### src/rtl/load_store_unit_if.sv
// -----------------------------------------------------------------------------
// load_store_unit_if
// Bundles the CPU request/response handshake and the data-memory bus of the
// load/store unit.
//   req_*  : CPU request (valid/ready handshake, size, sign, address, data)
//   rsp_*  : one-cycle completion pulse with load data and error flag
//   mem_*  : word-aligned data-memory port (combinational read, posedge write)
// Modports:
//   slave  : the load/store unit itself
//   master : the environment (CPU plus data memory)
// -----------------------------------------------------------------------------
interface load_store_unit_if;
    logic        req_valid;
    logic        req_ready;
    logic        req_write;
    logic [1:0]  req_size;
    logic        req_signed;
    logic [31:0] req_addr;
    logic [31:0] req_wdata;

    logic        rsp_valid;
    logic [31:0] rsp_rdata;
    logic        rsp_err;

    logic [31:0] mem_address;
    logic [31:0] mem_write_data;
    logic        mem_MemWrite;
    logic        mem_MemRead;
    logic [31:0] mem_read_data;

    modport slave (
        input  req_valid, req_write, req_size, req_signed, req_addr, req_wdata,
        output req_ready,
        output rsp_valid, rsp_rdata, rsp_err,
        output mem_address, mem_write_data, mem_MemWrite, mem_MemRead,
        input  mem_read_data
    );

    modport master (
        output req_valid, req_write, req_size, req_signed, req_addr, req_wdata,
        input  req_ready,
        input  rsp_valid, rsp_rdata, rsp_err,
        input  mem_address, mem_write_data, mem_MemWrite, mem_MemRead,
        output mem_read_data
    );
endinterface

### src/rtl/load_store_unit.sv
// -----------------------------------------------------------------------------
// load_store_unit
// Executes one CPU load or store at a time against a word-wide data memory.
// Byte and halfword stores are done read-modify-write; loads extract the
// addressed little-endian lane and sign- or zero-extend it.
// Ports:
//   clk   : single clock, all state changes on posedge
//   rst_n : asynchronous active-low reset
//   bus   : load_store_unit_if.slave (request, response and memory signals)
// Parameter:
//   WORDS : data-memory depth in 32-bit words (word index >= WORDS is an error)
// -----------------------------------------------------------------------------
module load_store_unit #(
    parameter int unsigned WORDS = 32
) (
    input logic               clk,
    input logic               rst_n,
    load_store_unit_if.slave  bus
);

    typedef enum logic [1:0] {IDLE, READ, WRITE, RESP} state_e;

    localparam logic [1:0] SZ_BYTE = 2'b00;
    localparam logic [1:0] SZ_HALF = 2'b01;
    localparam logic [1:0] SZ_WORD = 2'b10;

    state_e      state_q, state_d;
    logic [31:0] addr_q, addr_d;
    logic [31:0] wdata_q, wdata_d;
    logic [31:0] word_q, word_d;     // word read from memory in READ
    logic [1:0]  size_q, size_d;
    logic        write_q, write_d;
    logic        signed_q, signed_d;
    logic        err_q, err_d;

    logic        req_err;
    logic [31:0] merged;
    logic [31:0] load_data;
    logic [7:0]  lane8;
    logic [15:0] lane16;

    // Misalignment / range check on the incoming (not yet registered) request.
    always_comb begin
        // NOTE: every combinational output gets a default before any branch,
        // otherwise an unassigned path would infer a latch.
        req_err = 1'b0;
        case (bus.req_size)
            SZ_BYTE: req_err = 1'b0;
            SZ_HALF: req_err = bus.req_addr[0];
            SZ_WORD: req_err = |bus.req_addr[1:0];
            default: req_err = 1'b1;
        endcase
        if ({2'b00, bus.req_addr[31:2]} >= WORDS) begin
            req_err = 1'b1;
        end
    end

    // Store merge: replace only the addressed lane(s) of the old word.
    always_comb begin
        merged = word_q;
        case (size_q)
            SZ_BYTE: merged[{addr_q[1:0], 3'b000} +: 8]  = wdata_q[7:0];
            SZ_HALF: merged[{addr_q[1], 4'b0000} +: 16]  = wdata_q[15:0];
            default: merged = wdata_q;
        endcase
    end

    // Load extraction and extension.
    always_comb begin
        lane8     = word_q[{addr_q[1:0], 3'b000} +: 8];
        lane16    = word_q[{addr_q[1], 4'b0000} +: 16];
        load_data = word_q;
        case (size_q)
            SZ_BYTE: load_data = {{24{signed_q & lane8[7]}}, lane8};
            SZ_HALF: load_data = {{16{signed_q & lane16[15]}}, lane16};
            default: load_data = word_q;
        endcase
    end

    // Next-state and output logic.
    always_comb begin
        state_d  = state_q;
        addr_d   = addr_q;
        wdata_d  = wdata_q;
        word_d   = word_q;
        size_d   = size_q;
        write_d  = write_q;
        signed_d = signed_q;
        err_d    = err_q;

        bus.req_ready      = (state_q == IDLE);
        bus.rsp_valid      = 1'b0;
        bus.rsp_rdata      = 32'h0;
        bus.rsp_err        = 1'b0;
        bus.mem_address    = 32'h0;
        bus.mem_write_data = 32'h0;
        bus.mem_MemWrite   = 1'b0;
        bus.mem_MemRead    = 1'b0;

        case (state_q)
            IDLE: begin
                if (bus.req_valid) begin
                    addr_d   = bus.req_addr;
                    wdata_d  = bus.req_wdata;
                    size_d   = bus.req_size;
                    write_d  = bus.req_write;
                    signed_d = bus.req_signed;
                    err_d    = req_err;
                    if (req_err) begin
                        state_d = RESP;
                    end else if (bus.req_write && bus.req_size == SZ_WORD) begin
                        state_d = WRITE;
                    end else begin
                        // Loads and sub-word stores both need the old word.
                        state_d = READ;
                    end
                end
            end
            READ: begin
                bus.mem_MemRead = 1'b1;
                bus.mem_address = {addr_q[31:2], 2'b00};
                word_d          = bus.mem_read_data;
                state_d         = write_q ? WRITE : RESP;
            end
            WRITE: begin
                bus.mem_MemWrite   = 1'b1;
                bus.mem_address    = {addr_q[31:2], 2'b00};
                bus.mem_write_data = merged;
                state_d            = RESP;
            end
            RESP: begin
                bus.rsp_valid = 1'b1;
                bus.rsp_err   = err_q;
                bus.rsp_rdata = (err_q || write_q) ? 32'h0 : load_data;
                state_d       = IDLE;
            end
            default: state_d = IDLE;
        endcase
    end

    // NOTE: the asynchronous reset forces IDLE immediately, which also drops
    // the combinational memory strobes of an interrupted access.
    always_ff @(posedge clk or negedge rst_n) begin
        if (!rst_n) begin
            state_q  <= IDLE;
            addr_q   <= 32'h0;
            wdata_q  <= 32'h0;
            word_q   <= 32'h0;
            size_q   <= 2'b00;
            write_q  <= 1'b0;
            signed_q <= 1'b0;
            err_q    <= 1'b0;
        end else begin
            // NOTE: non-blocking assignments so every flop samples the
            // pre-edge values regardless of statement order.
            state_q  <= state_d;
            addr_q   <= addr_d;
            wdata_q  <= wdata_d;
            word_q   <= word_d;
            size_q   <= size_d;
            write_q  <= write_d;
            signed_q <= signed_d;
            err_q    <= err_d;
        end
    end

endmodule

### src/flat_wrapper.sv
// flat-port wrapper written by rule: the top's interface ports become plain ports
module load_store_unit_flat 
#(
    parameter int unsigned WORDS = 32
)
  (clk, rst_n, bus_req_valid, bus_req_write, bus_req_size, bus_req_signed, bus_req_addr, bus_req_wdata, bus_req_ready, bus_rsp_valid, bus_rsp_rdata, bus_rsp_err, bus_mem_address, bus_mem_write_data, bus_mem_MemWrite, bus_mem_MemRead, bus_mem_read_data);
  load_store_unit_if bus_i ();
  input logic clk;
  input logic rst_n;
  input wire logic [$bits(bus_i.req_valid)-1:0] bus_req_valid;
  input wire logic [$bits(bus_i.req_write)-1:0] bus_req_write;
  input wire logic [$bits(bus_i.req_size)-1:0] bus_req_size;
  input wire logic [$bits(bus_i.req_signed)-1:0] bus_req_signed;
  input wire logic [$bits(bus_i.req_addr)-1:0] bus_req_addr;
  input wire logic [$bits(bus_i.req_wdata)-1:0] bus_req_wdata;
  output wire logic [$bits(bus_i.req_ready)-1:0] bus_req_ready;
  output wire logic [$bits(bus_i.rsp_valid)-1:0] bus_rsp_valid;
  output wire logic [$bits(bus_i.rsp_rdata)-1:0] bus_rsp_rdata;
  output wire logic [$bits(bus_i.rsp_err)-1:0] bus_rsp_err;
  output wire logic [$bits(bus_i.mem_address)-1:0] bus_mem_address;
  output wire logic [$bits(bus_i.mem_write_data)-1:0] bus_mem_write_data;
  output wire logic [$bits(bus_i.mem_MemWrite)-1:0] bus_mem_MemWrite;
  output wire logic [$bits(bus_i.mem_MemRead)-1:0] bus_mem_MemRead;
  input wire logic [$bits(bus_i.mem_read_data)-1:0] bus_mem_read_data;
  assign bus_i.req_valid = bus_req_valid;
  assign bus_i.req_write = bus_req_write;
  assign bus_i.req_size = bus_req_size;
  assign bus_i.req_signed = bus_req_signed;
  assign bus_i.req_addr = bus_req_addr;
  assign bus_i.req_wdata = bus_req_wdata;
  assign bus_req_ready = bus_i.req_ready;
  assign bus_rsp_valid = bus_i.rsp_valid;
  assign bus_rsp_rdata = bus_i.rsp_rdata;
  assign bus_rsp_err = bus_i.rsp_err;
  assign bus_mem_address = bus_i.mem_address;
  assign bus_mem_write_data = bus_i.mem_write_data;
  assign bus_mem_MemWrite = bus_i.mem_MemWrite;
  assign bus_mem_MemRead = bus_i.mem_MemRead;
  assign bus_i.mem_read_data = bus_mem_read_data;
  load_store_unit #(.WORDS(WORDS)) u_core (.clk(clk), .rst_n(rst_n), .bus(bus_i));
endmodule
### config.mk
export PLATFORM = ihp-sg13g2
export DESIGN_NAME = load_store_unit_flat
export DESIGN_NICKNAME = d
export VERILOG_FILES = /design/src/rtl/load_store_unit_if.sv /design/src/rtl/load_store_unit.sv /design/src/flat_wrapper.sv
export SDC_FILE = /design/constraint.sdc
export NUM_CORES = 1
export LEC_CHECK = 0
export ABC_AREA = 1
export BUFFER_PORTS_ARGS = -buffer_cell sg13g2_buf_1
export CAP_MARGIN = 20
export CORE_MARGIN = 20
export CORE_UTILIZATION = 47
export DETAILED_ROUTE_END_ITERATION = 8
export GPL_TIMING_DRIVEN = 0
export PLACE_DENSITY_LB_ADDON = 0.12
export SLEW_MARGIN = 20
export SYNTH_ARGS = -nofsm -noshare
export SYNTH_HDL_FRONTEND = slang
export SYNTH_SLANG_ARGS = --single-unit
### constraint.sdc
create_clock -name clk -period 1.05 [get_ports clk]
set_clock_uncertainty 0.05 [all_clocks]
set_input_delay 0.1575 -clock clk [delete_from_list [all_inputs] [get_ports clk]]
set_output_delay 0.1575 -clock clk [all_outputs]
set_load 0.03 [all_outputs]
==> results_dict.tcl, run 1 <==
set metrics [dict create \
    core_region_area_um2 21000 \
    drive_gt1_share_pct 39.2 \
    wl_metal4_um 7290 \
    maxCapViolCount 0 \
    ant_nets 0 \
    yosysSeqAreaShare_pct 49.7 \
    max_stage_delay_ns 0.21 \
    wl_per_cell_um 45.4 \
    fp.dieArea_um2 35000 \
    setup_ws_ns -0.737 \
    synth_cell_types 26 \
    num_antenna_cells 0 \
    fin_cells 1080 \
    crit_type "register to output port" \
    antenna_found_initial 0 \
    grt_max_degree 17 \
    period_minus_slack_ns 1.79 \
    clk_latency_ns 0.31 \
    crit_family "buffers and inverters" \
    row_count 38 \
    yosysMostFrequentCell "dfrbpq_1" \
    cpMostUsedCell "buf_16" \
    cts.reportedPaths.clkPinSlew_ns 0.03 \
    tightest_slew_ns 0.296 \
    rsz0062_at_grt "yes" \
    max_clock_freq_mhz 560 \
    grt_usage_pct 14.5 \
    yosysTopAreaCell "dfrbpq_1" \
    grt_overflow 0 \
    ios 204 \
    synth_ff_type "dfrbpq_1" \
    crit_path_end_kind "output port" \
    syn-instance-count 606 \
    start_util_pct 48.3 \
    synth_commonest_cells "dfrbpq_1, nand2_1, mux2_1" \
    finalHoldViolCount 0 \
    clkSinkCount 103 \
    status "complete, but fails checks" \
    floorplan.tapcells 0 \
    finalSetupViolCount 196 \
    drt-vias-per-instance 7.23 \
    cts_tree "built" \
    tns_ns -70.03 \
    die_width_um 187 \
    synth_top_area_share_pct 49.7 \
    power_density_nw_per_um2 1580 \
    grt_pass1_vias 6821 \
    arrival_ns 1.58 \
    path_cells "buf_1 -> buf_2 -> nor2_2 -> nand2_1 -> nand2_2 -> o21ai_1 -> buf_4 -> buf_16 -> buf_16 -> a21oi_2 -> buf_8" \
    worstSetupStartpointType "register" \
    numPortBuffers 201 \
    required_ns 0.84 \
    cp_max_fo 8 \
    clockRootBuffer "buf_8" \
    top_layer_used "Metal5" \
    relSlewSlack_pct 88.2 \
    dp_hpwl_um 25200 \
    avgSynthCellArea_um2 16.8 \
    first_pass_iters 5 \
    ctsHtreeMaxLevel 4 \
    path_buf_inv 6 \
    cpMaxStageDelayCell "dfrbpq_2" \
    ys_top_cells_by_area "dfrbpq_1, mux2_1, nand2_1" \
    wl_metal2_um 23300 \
    placed_cells 863 \
    drv_fanout 1 \
    wirelength_um 49000 \
    nets 1170 \
    totalPowerFinal_mw 31.5 \
    hp-class "input port to register" \
    grt_pass1_wl_um 55400 \
    holdWs_ns 0.00975 \
    syn2layout_area_growth_pct 96.1 \
    vdd_drop_max_mv 22.8 \
    place_ws_ns -0.918 \
    p_leak_nw 399 \
    violations "max-fanout violations, negative setup slack" \
    numCtsBuffers 17 \
    fin_crit_sh_pct 170 \
    ys_seq_elements 103 \
    yosys_warnings 1 \
    drc 0 \
    drt_iter0_drc 1108 \
    synth_area_um2 10200 \
    max-clock-path-buffers 2 \
    routed-wl-metal3_um 18000 \
    slew_violations 0 \
    place_congestion 0.591 \
    die_y_um 187 \
    num_vias 7810 \
]
## routing by layer
metal   GRT usage (%)  up-vias
Metal2           37.3     3813
Metal5          0.123        -
Metal1              -     3101
Metal4           2.37       74
Metal3           20.5      822
## path summary, 6_finish.rpt
path                                                from                        endpoint  slack, ns  depth (start not counted)
max in group asynchronous                          rst_n  u_core.wdata_q[22]$_DFFE_PN0P_       0.01                          5
min                                    bus_req_wdata[23]  u_core.wdata_q[23]$_DFFE_PN0P_       0.01                          2
max                         u_core.size_q[1]$_DFFE_PN0P_               bus_rsp_rdata[29]      -0.74                         11
min in group asynchronous                          rst_n   u_core.word_q[10]$_DFFE_PN0P_       0.41                          3
min reg2reg                u_core.addr_q[17]$_DFFE_PN0P_   u_core.addr_q[17]$_DFFE_PN0P_       0.25                          2
max reg2reg                u_core.state_q[0]$_DFFE_PN0P_  u_core.wdata_q[12]$_DFFE_PN0P_      -0.19                         10
## layout make-up
| type | count | area, µm² |
|---|---|---|
| Fill cell | 363 | 1110 |
| Buffer | 34 | 967 |
| Sequential cell | 103 | 5050 |
| Multi-Input combinational cell | 419 | 5030 |
| Clock inverter | 9 | 49.0 |
| Tie cell | 2 | 14.5 |
| Timing Repair Buffer | 449 | 7710 |
| Clock buffer | 23 | 793 |
| Inverter | 41 | 299 |
## metrics by stage
stage	instance area [µm²]	utilization, %
2_1_floorplan	10500	-
3_3_place_gp	11900	56.8
3_5_place_dp	12300	58.7
4_1_cts	18100	86.2
5_1_grt	19900	94.7
6_report	19900	94.7
## state kept, by name, indices dropped and copies added, names as in the netlist
register,cells
u_core.state_q,2
u_core.wdata_q,32
u_core.err_q,1
u_core.size_q,2
u_core.word_q,32
u_core.signed_q,1
u_core.write_q,1
u_core.addr_q,32
## power breakdown
part / switching [mW] / internal [mW]
sequential: 1.45 / 7.98
clock: 1.40 / 2.38
combinational: 8.21 / 10.1
total: 11.1 / 20.4
## repair_timing
action	in CTS	in global routing
setup buffers	93	42
gates resized for setup	492	188
pin swaps	55	55
setup endpoints to repair	204	199
endpoints found under the hold margin	76	6
hold buffers	76	6
## placed cells by master, fill, tap and decap left out, types with 3 or more instances in the layout
cell type	count
a21oi_1	6
a21oi_2	65
a221oi_1	9
a22oi_1	30
buf_1	179
buf_16	74
buf_2	25
buf_4	21
buf_8	125
dfrbpq_1	98
dfrbpq_2	5
dlygate4sd3_1	82
inv_1	40
inv_4	4
inv_8	4
mux2_1	72
nand2_1	54
nand2_2	46
nor2_1	17
nor2_2	19
nor2b_1	4
nor2b_2	31
nor3_1	3
o21ai_1	58
## logic make-up after synthesis
group / synth area share (%)
compound gates: 16.6
buf+inv: 6.88
flops: 49.7
mux: 12.9
other cells: 0.0714
simple gates: 13.9
Note: power is estimated with default switching activity, not from simulation.
==> run 2, diff against run 1 <==
Settings changed: TNS_END_PERCENT set to 1.
==> results_dict.tcl, run 2 (synthesized netlist as in run 1, its figures left out) <==
set metrics [dict create \
    status "complete, but fails checks" \
    violations "max-fanout violations, negative setup slack" \
    ctsHtreeMaxLevel 4 \
    clk_latency_ns 0.30 \
    wl_metal2_um 15700 \
    layout_common_cells "buf_1, dfrbpq_1, nand2_1, buf_2, dlygate4sd3_1" \
    cpMaxStageDelayCell "dfrbpq_2" \
    nets 1086 \
    crit_family "buffers and inverters" \
    routed-wl-metal3_um 14000 \
    crit_type "register to output port" \
    drt_iter0_drc 415 \
    totalPowerFinal_mw 23.2 \
    die_width_um 187 \
    max_clock_freq_mhz 593 \
    numCtsBuffers 17 \
    multi_input_area_um2 4560 \
    period_minus_slack_ns 1.68 \
    arrival_ns 1.48 \
    syn2layout_area_growth_pct 52.9 \
    place_congestion 0.604 \
    seqCellArea_um2 5050 \
    cp_max_fo 8 \
    slew_violations 0 \
    min_from "bus_req_wdata[15]" \
    grt_max_degree 17 \
    crit_path_end_kind "output port" \
    setup_ws_ns -0.635 \
    path_buf_inv 7 \
    max-clock-path-buffers 2 \
    finalHoldViolCount 0 \
    wirelength_um 32100 \
    finalSetupViolCount 143 \
    num_antenna_cells 0 \
    ios 204 \
    max_stage_delay_ns 0.20 \
    seqPwrFrac_pct 39.3 \
    power_frac_comb_pct 45.5 \
    floorplan.tapcells 0 \
    start_util_pct 48.3 \
    holdWs_ns 0.00959 \
    p_clk_share_pct 15.2 \
    dp_hpwl_um 25000 \
    fill_cells 876 \
    first_pass_iters 4 \
    layout_commonest_cell "buf_1" \
    drc 0 \
    row_count 38 \
    maxCapViolCount 0 \
    p_leak_nw 506 \
    grt_pass1_wl_um 46300 \
    fp.dieArea_um2 35000 \
    switching_share_pct 34.0 \
    hp-class "input port to register" \
    place_ws_ns -0.947 \
    worstSetupStartpointType "register" \
    grt_overflow 0 \
    core_region_area_um2 21000 \
    power_density_nw_per_um2 1490 \
    clkSinkCount 103 \
    wl_per_cell_um 32.4 \
    numPortBuffers 201 \
    drive_gt1_share_pct 24.4 \
    die_y_um 187 \
    antenna_found_initial 0 \
    final_util_pct 73.9 \
    wl_metal4_um 2320 \
    vdd_drop_max_mv 21.3 \
    fin_crit_sh_pct 160 \
    path_cells "buf_16 -> inv_8 -> nand2_2 -> nor2_2 -> buf_8 -> nand2_2 -> nand2_2 -> o21ai_1 -> buf_8 -> buf_16 -> buf_16 -> a21oi_2 -> buf_8" \
    tightest_slew_ns 0.268 \
    rsz0062_at_grt "yes" \
    r2r_slack_ns -0.13 \
    grt_pass1_vias 6163 \
    ant_nets 0 \
    num_vias 6039 \
    top_regs "u_core.addr_q (32), u_core.wdata_q (32), u_core.word_q (32)" \
    r2r_start "u_core.state_q[1]$_DFFE_PN0P_" \
    cts_tree "built" \
    p_switching_mw 7.89 \
    startpoint "u_core.size_q[1]$_DFFE_PN0P_" \
    p_int_mw 15.3 \
    cts.reportedPaths.clkPinSlew_ns 0.03 \
    drt-vias-per-instance 6.10 \
    drv_fanout 1 \
    grt_usage_pct 12.1 \
    clockRootBuffer "buf_8" \
    required_ns 0.84 \
    relSlewSlack_pct 89.3 \
]
run 2: path summary, 6_finish.rpt:
check	end	cells past startpoint
max	bus_rsp_rdata[30]	13
min	u_core.wdata_q[15]$_DFFE_PN0P_	2
max reg2reg	u_core.wdata_q[26]$_DFFE_PN0P_	7
min reg2reg	u_core.addr_q[9]$_DFFE_PN0P_	2
max in group asynchronous	u_core.addr_q[0]$_DFFE_PN0P_	5
min in group asynchronous	u_core.word_q[21]$_DFFE_PN0P_	3
run 2: routing by layer:
| layer | GRT usage (%) | part of all wire, % | up-vias |
|---|---|---|---|
| Metal1 | - | - | 2922 |
| Metal2 | 29.7 | 49 | 2835 |
| Metal3 | 18.8 | 44 | 275 |
| Metal4 | 1.18 | 7.2 | 7 |
| Metal5 | 0 | 0.11 | - |
run 2: what timing repair did:
item | 4_1_cts | 5_1_grt
setup endpoints to repair | 193 | 194
pin swaps | 8 | 12
gates resized for setup | 139 | 142
hold endpoints to repair | 75 | 3
hold buffers | 75 | 3
setup buffers | 23 | 1
run 2: stage by stage:
| stage | area [µm²] | instances | setup TNS (ns) |
|---|---|---|---|
| 2_1_floorplan | 10200 | 607 | -13.47 |
| 3_3_place_gp | 11700 | 808 | -217.54 |
| 3_5_place_dp | 12100 | 864 | -90.21 |
| 4_1_cts | 14900 | 987 | -75.22 |
| 5_1_grt | 15500 | 990 | -67.07 |
| 6_report | 15500 | 990 | -54.25 |
run 2: area by class of cell:
cell class	count	share of cell area (%)
Sequential cell	103	32.5
Multi-Input combinational cell	419	29.3
Timing Repair Buffer	358	27.8
Clock buffer	17	4.82
Buffer	41	3.49
Inverter	41	1.66
Clock inverter	9	0.315
Tie cell	2	0.0934
run 2: power by group through the flow:
| stage | clock (mW) | sequential, mW | combinational [mW] |
|---|---|---|---|
| 6_report | 3.52 | 9.10 | 10.6 |
| 3_5_place_dp | 0 | 9.09 | 8.03 |
| 2_1_floorplan | 0 | 8.58 | 5.64 |
| 3_3_place_gp | 0 | 9.11 | 7.48 |
| 4_1_cts | 3.55 | 9.09 | 9.54 |
| 5_1_grt | 3.68 | 9.28 | 11.2 |
==> run 3, diff against run 2 <==
Settings changed: PLACE_DENSITY_LB_ADDON 0.12 to 0.1.
Clock period 1.05 ns to 1.4 ns, I/O delays scaled along.
==> results_dict.tcl, run 3 (synthesized netlist as in run 1, its figures left out) <==
set metrics [dict create \
    switching_share_pct 34.4 \
    seqPwrFrac_pct 38.6 \
    max-clock-path-buffers 2 \
    slew_violations 0 \
    wl_metal4_um 2180 \
    maxCapViolCount 0 \
    cts_tree "built" \
    start_util_pct 48.3 \
    layout_commonest_cell "buf_1" \
    drv_fanout 1 \
    layout_common_cells "buf_1, dfrbpq_1, nand2_1, buf_2, mux2_1" \
    final_util_pct 68.8 \
    setup_ws_ns -0.346 \
    routed-wl-metal3_um 13800 \
    row_count 38 \
    holdWs_ns 0.0202 \
    ios 204 \
    drc 0 \
    ctsHtreeMaxLevel 4 \
    vdd_drop_max_mv 16.9 \
    place_congestion 0.587 \
    rsz0062_at_grt "yes" \
    dp_hpwl_um 24700 \
    status "complete, but fails checks" \
    numPortBuffers 201 \
    r2r_slack_ns 0.10 \
    tightest_slew_ns 0.275 \
    place_area_um2 12000 \
    p_clk_share_pct 14.9 \
    p_leak_nw 543 \
    clockRootBuffer "buf_8" \
    die_width_um 187 \
    period_minus_slack_ns 1.75 \
    fp.dieArea_um2 35000 \
    r2r_end "u_core.wdata_q[0]$_DFFE_PN0P_" \
    core_region_area_um2 21000 \
    crit_type "register to output port" \
    die_y_um 187 \
    hold_buffers 0 \
    power_density_nw_per_um2 1220 \
    final_area_um2 14500 \
    required_ns 1.14 \
    worstSetupStartpointType "register" \
    relSlewSlack_pct 89.0 \
    grt_usage_pct 11.7 \
    violations "max-fanout violations, negative setup slack" \
    drive_gt1_share_pct 26.9 \
    drt-vias-per-instance 6.25 \
    grt_max_degree 17 \
    finalHoldViolCount 0 \
    wl_metal2_um 15700 \
    power_frac_comb_pct 46.5 \
    r2r_start "u_core.state_q[0]$_DFFE_PN0P_" \
    finalSetupViolCount 95 \
    top_regs "u_core.addr_q (32), u_core.wdata_q (32), u_core.word_q (32)" \
    syn2layout_area_growth_pct 42.4 \
    cp_max_fo 4 \
    r2r_cells 7 \
    ant_nets 0 \
    tns_ns -18.90 \
    p_int_mw 11.6 \
    floorplan.tapcells 0 \
    fin_crit_sh_pct 125 \
    wirelength_um 31600 \
    clkSinkCount 103 \
    num_antenna_cells 0 \
    first_pass_iters 5 \
    max_clock_freq_mhz 573 \
    grt_pass1_vias 5753 \
    grt_pass1_wl_um 44300 \
    hp-class "input port to register" \
    startpoint "u_core.size_q[1]$_DFFE_PN0P_" \
    p_switching_mw 6.10 \
    nets 1011 \
    wl_per_cell_um 34.6 \
    crit_path_end_kind "output port" \
    antenna_found_initial 0 \
    grt_overflow 0 \
    arrival_ns 1.49 \
    drt_iter0_drc 403 \
    cp-endpoint "bus_mem_write_data[9]" \
    num_vias 5716 \
    numCtsBuffers 17 \
    clk_latency_ns 0.30 \
    cts.reportedPaths.clkPinSlew_ns 0.03 \
]
run 3: cell types whose count changed in the layout (fill, tap and decap cells not counted), moves of 3 or more:
cell and change:
a21oi_1 -7, buf_4 -10, a21oi_2 +7, buf_16 +4, buf_8 +3, nor2b_1 -4, buf_2 -8, dlygate4sd3_1 -78
buf_1 +14, nor2b_2 +4
run 3: critical path, stage by stage (launching register included):
cell and delay [ns]:
dfrbpq_2 0.21, buf_16 0.09, inv_8 0.02, nand2_2 0.05, nor2_2 0.09, buf_1 0.09
buf_1 0.07, buf_1 0.06, buf_1 0.07, buf_1 0.09, o21ai_1 0.09, a21oi_2 0.11
buf_2 0.14
run 3: metal layers:
layer | up-vias | GRT usage [%] | part of all wire, %
Metal4 | 5 | 1.10 | 6.9
Metal2 | 2678 | 29.2 | 49
Metal5 | - | 0 | 0.13
Metal1 | 2771 | - | -
Metal3 | 262 | 18.0 | 44
run 3: cell type report:
cell class	count	area (µm²)
timing repair buffer	285	3240
clock inverter	9	49.0
multi-input combinational	419	4620
tie	2	14.5
inverter	41	270
buffer	39	477
sequential	103	5050
clock buffer	17	749
fill	990	6560
run 3: per-stage QoR:
stage / std cells / setup WS, ns / power, mW
CTS: 907 / -0.327 / 17.0
global route: 915 / -0.410 / 18.4
floorplan: 607 / 0.109 / 10.6
detailed placement: 862 / -0.621 / 12.8
finish: 915 / -0.346 / 17.7
global placement: 808 / -1.55 / 12.4
run 3: worst min-delay path by stage:
stage	start	endpoint	slack [ns]	depth (start not counted)
after CTS	bus_mem_read_data[5]	u_core.word_q[5]$_DFFE_PN0P_	0.002	3
after global routing	bus_mem_read_data[4]	u_core.word_q[4]$_DFFE_PN0P_	0.007	3
final	bus_mem_read_data[5]	u_core.word_q[5]$_DFFE_PN0P_	0.02	3
after floorplan	u_core.addr_q[13]$_DFFE_PN0P_	u_core.addr_q[13]$_DFFE_PN0P_	0.22	2
after detailed placement	u_core.addr_q[13]$_DFFE_PN0P_	u_core.addr_q[13]$_DFFE_PN0P_	0.23	2
after global placement	u_core.addr_q[7]$_DFFE_PN0P_	u_core.addr_q[7]$_DFFE_PN0P_	0.23	2
run 3: timing repair:
action / 4_1_cts / 5_1_grt
pin swaps: 11 / 16
setup buffers: 20 / 10
resized for setup: 230 / 77
setup endpoints to repair: 140 / 141
run 3: power by group through the flow:
stage	logic, mW	registers, mW	clock network [mW]
5_1_grt	8.68	6.96	2.76
3_5_place_dp	5.99	6.79	0
2_1_floorplan	4.20	6.44	0
6_report	8.23	6.84	2.64
3_3_place_gp	5.59	6.81	0
4_1_cts	7.58	6.81	2.65
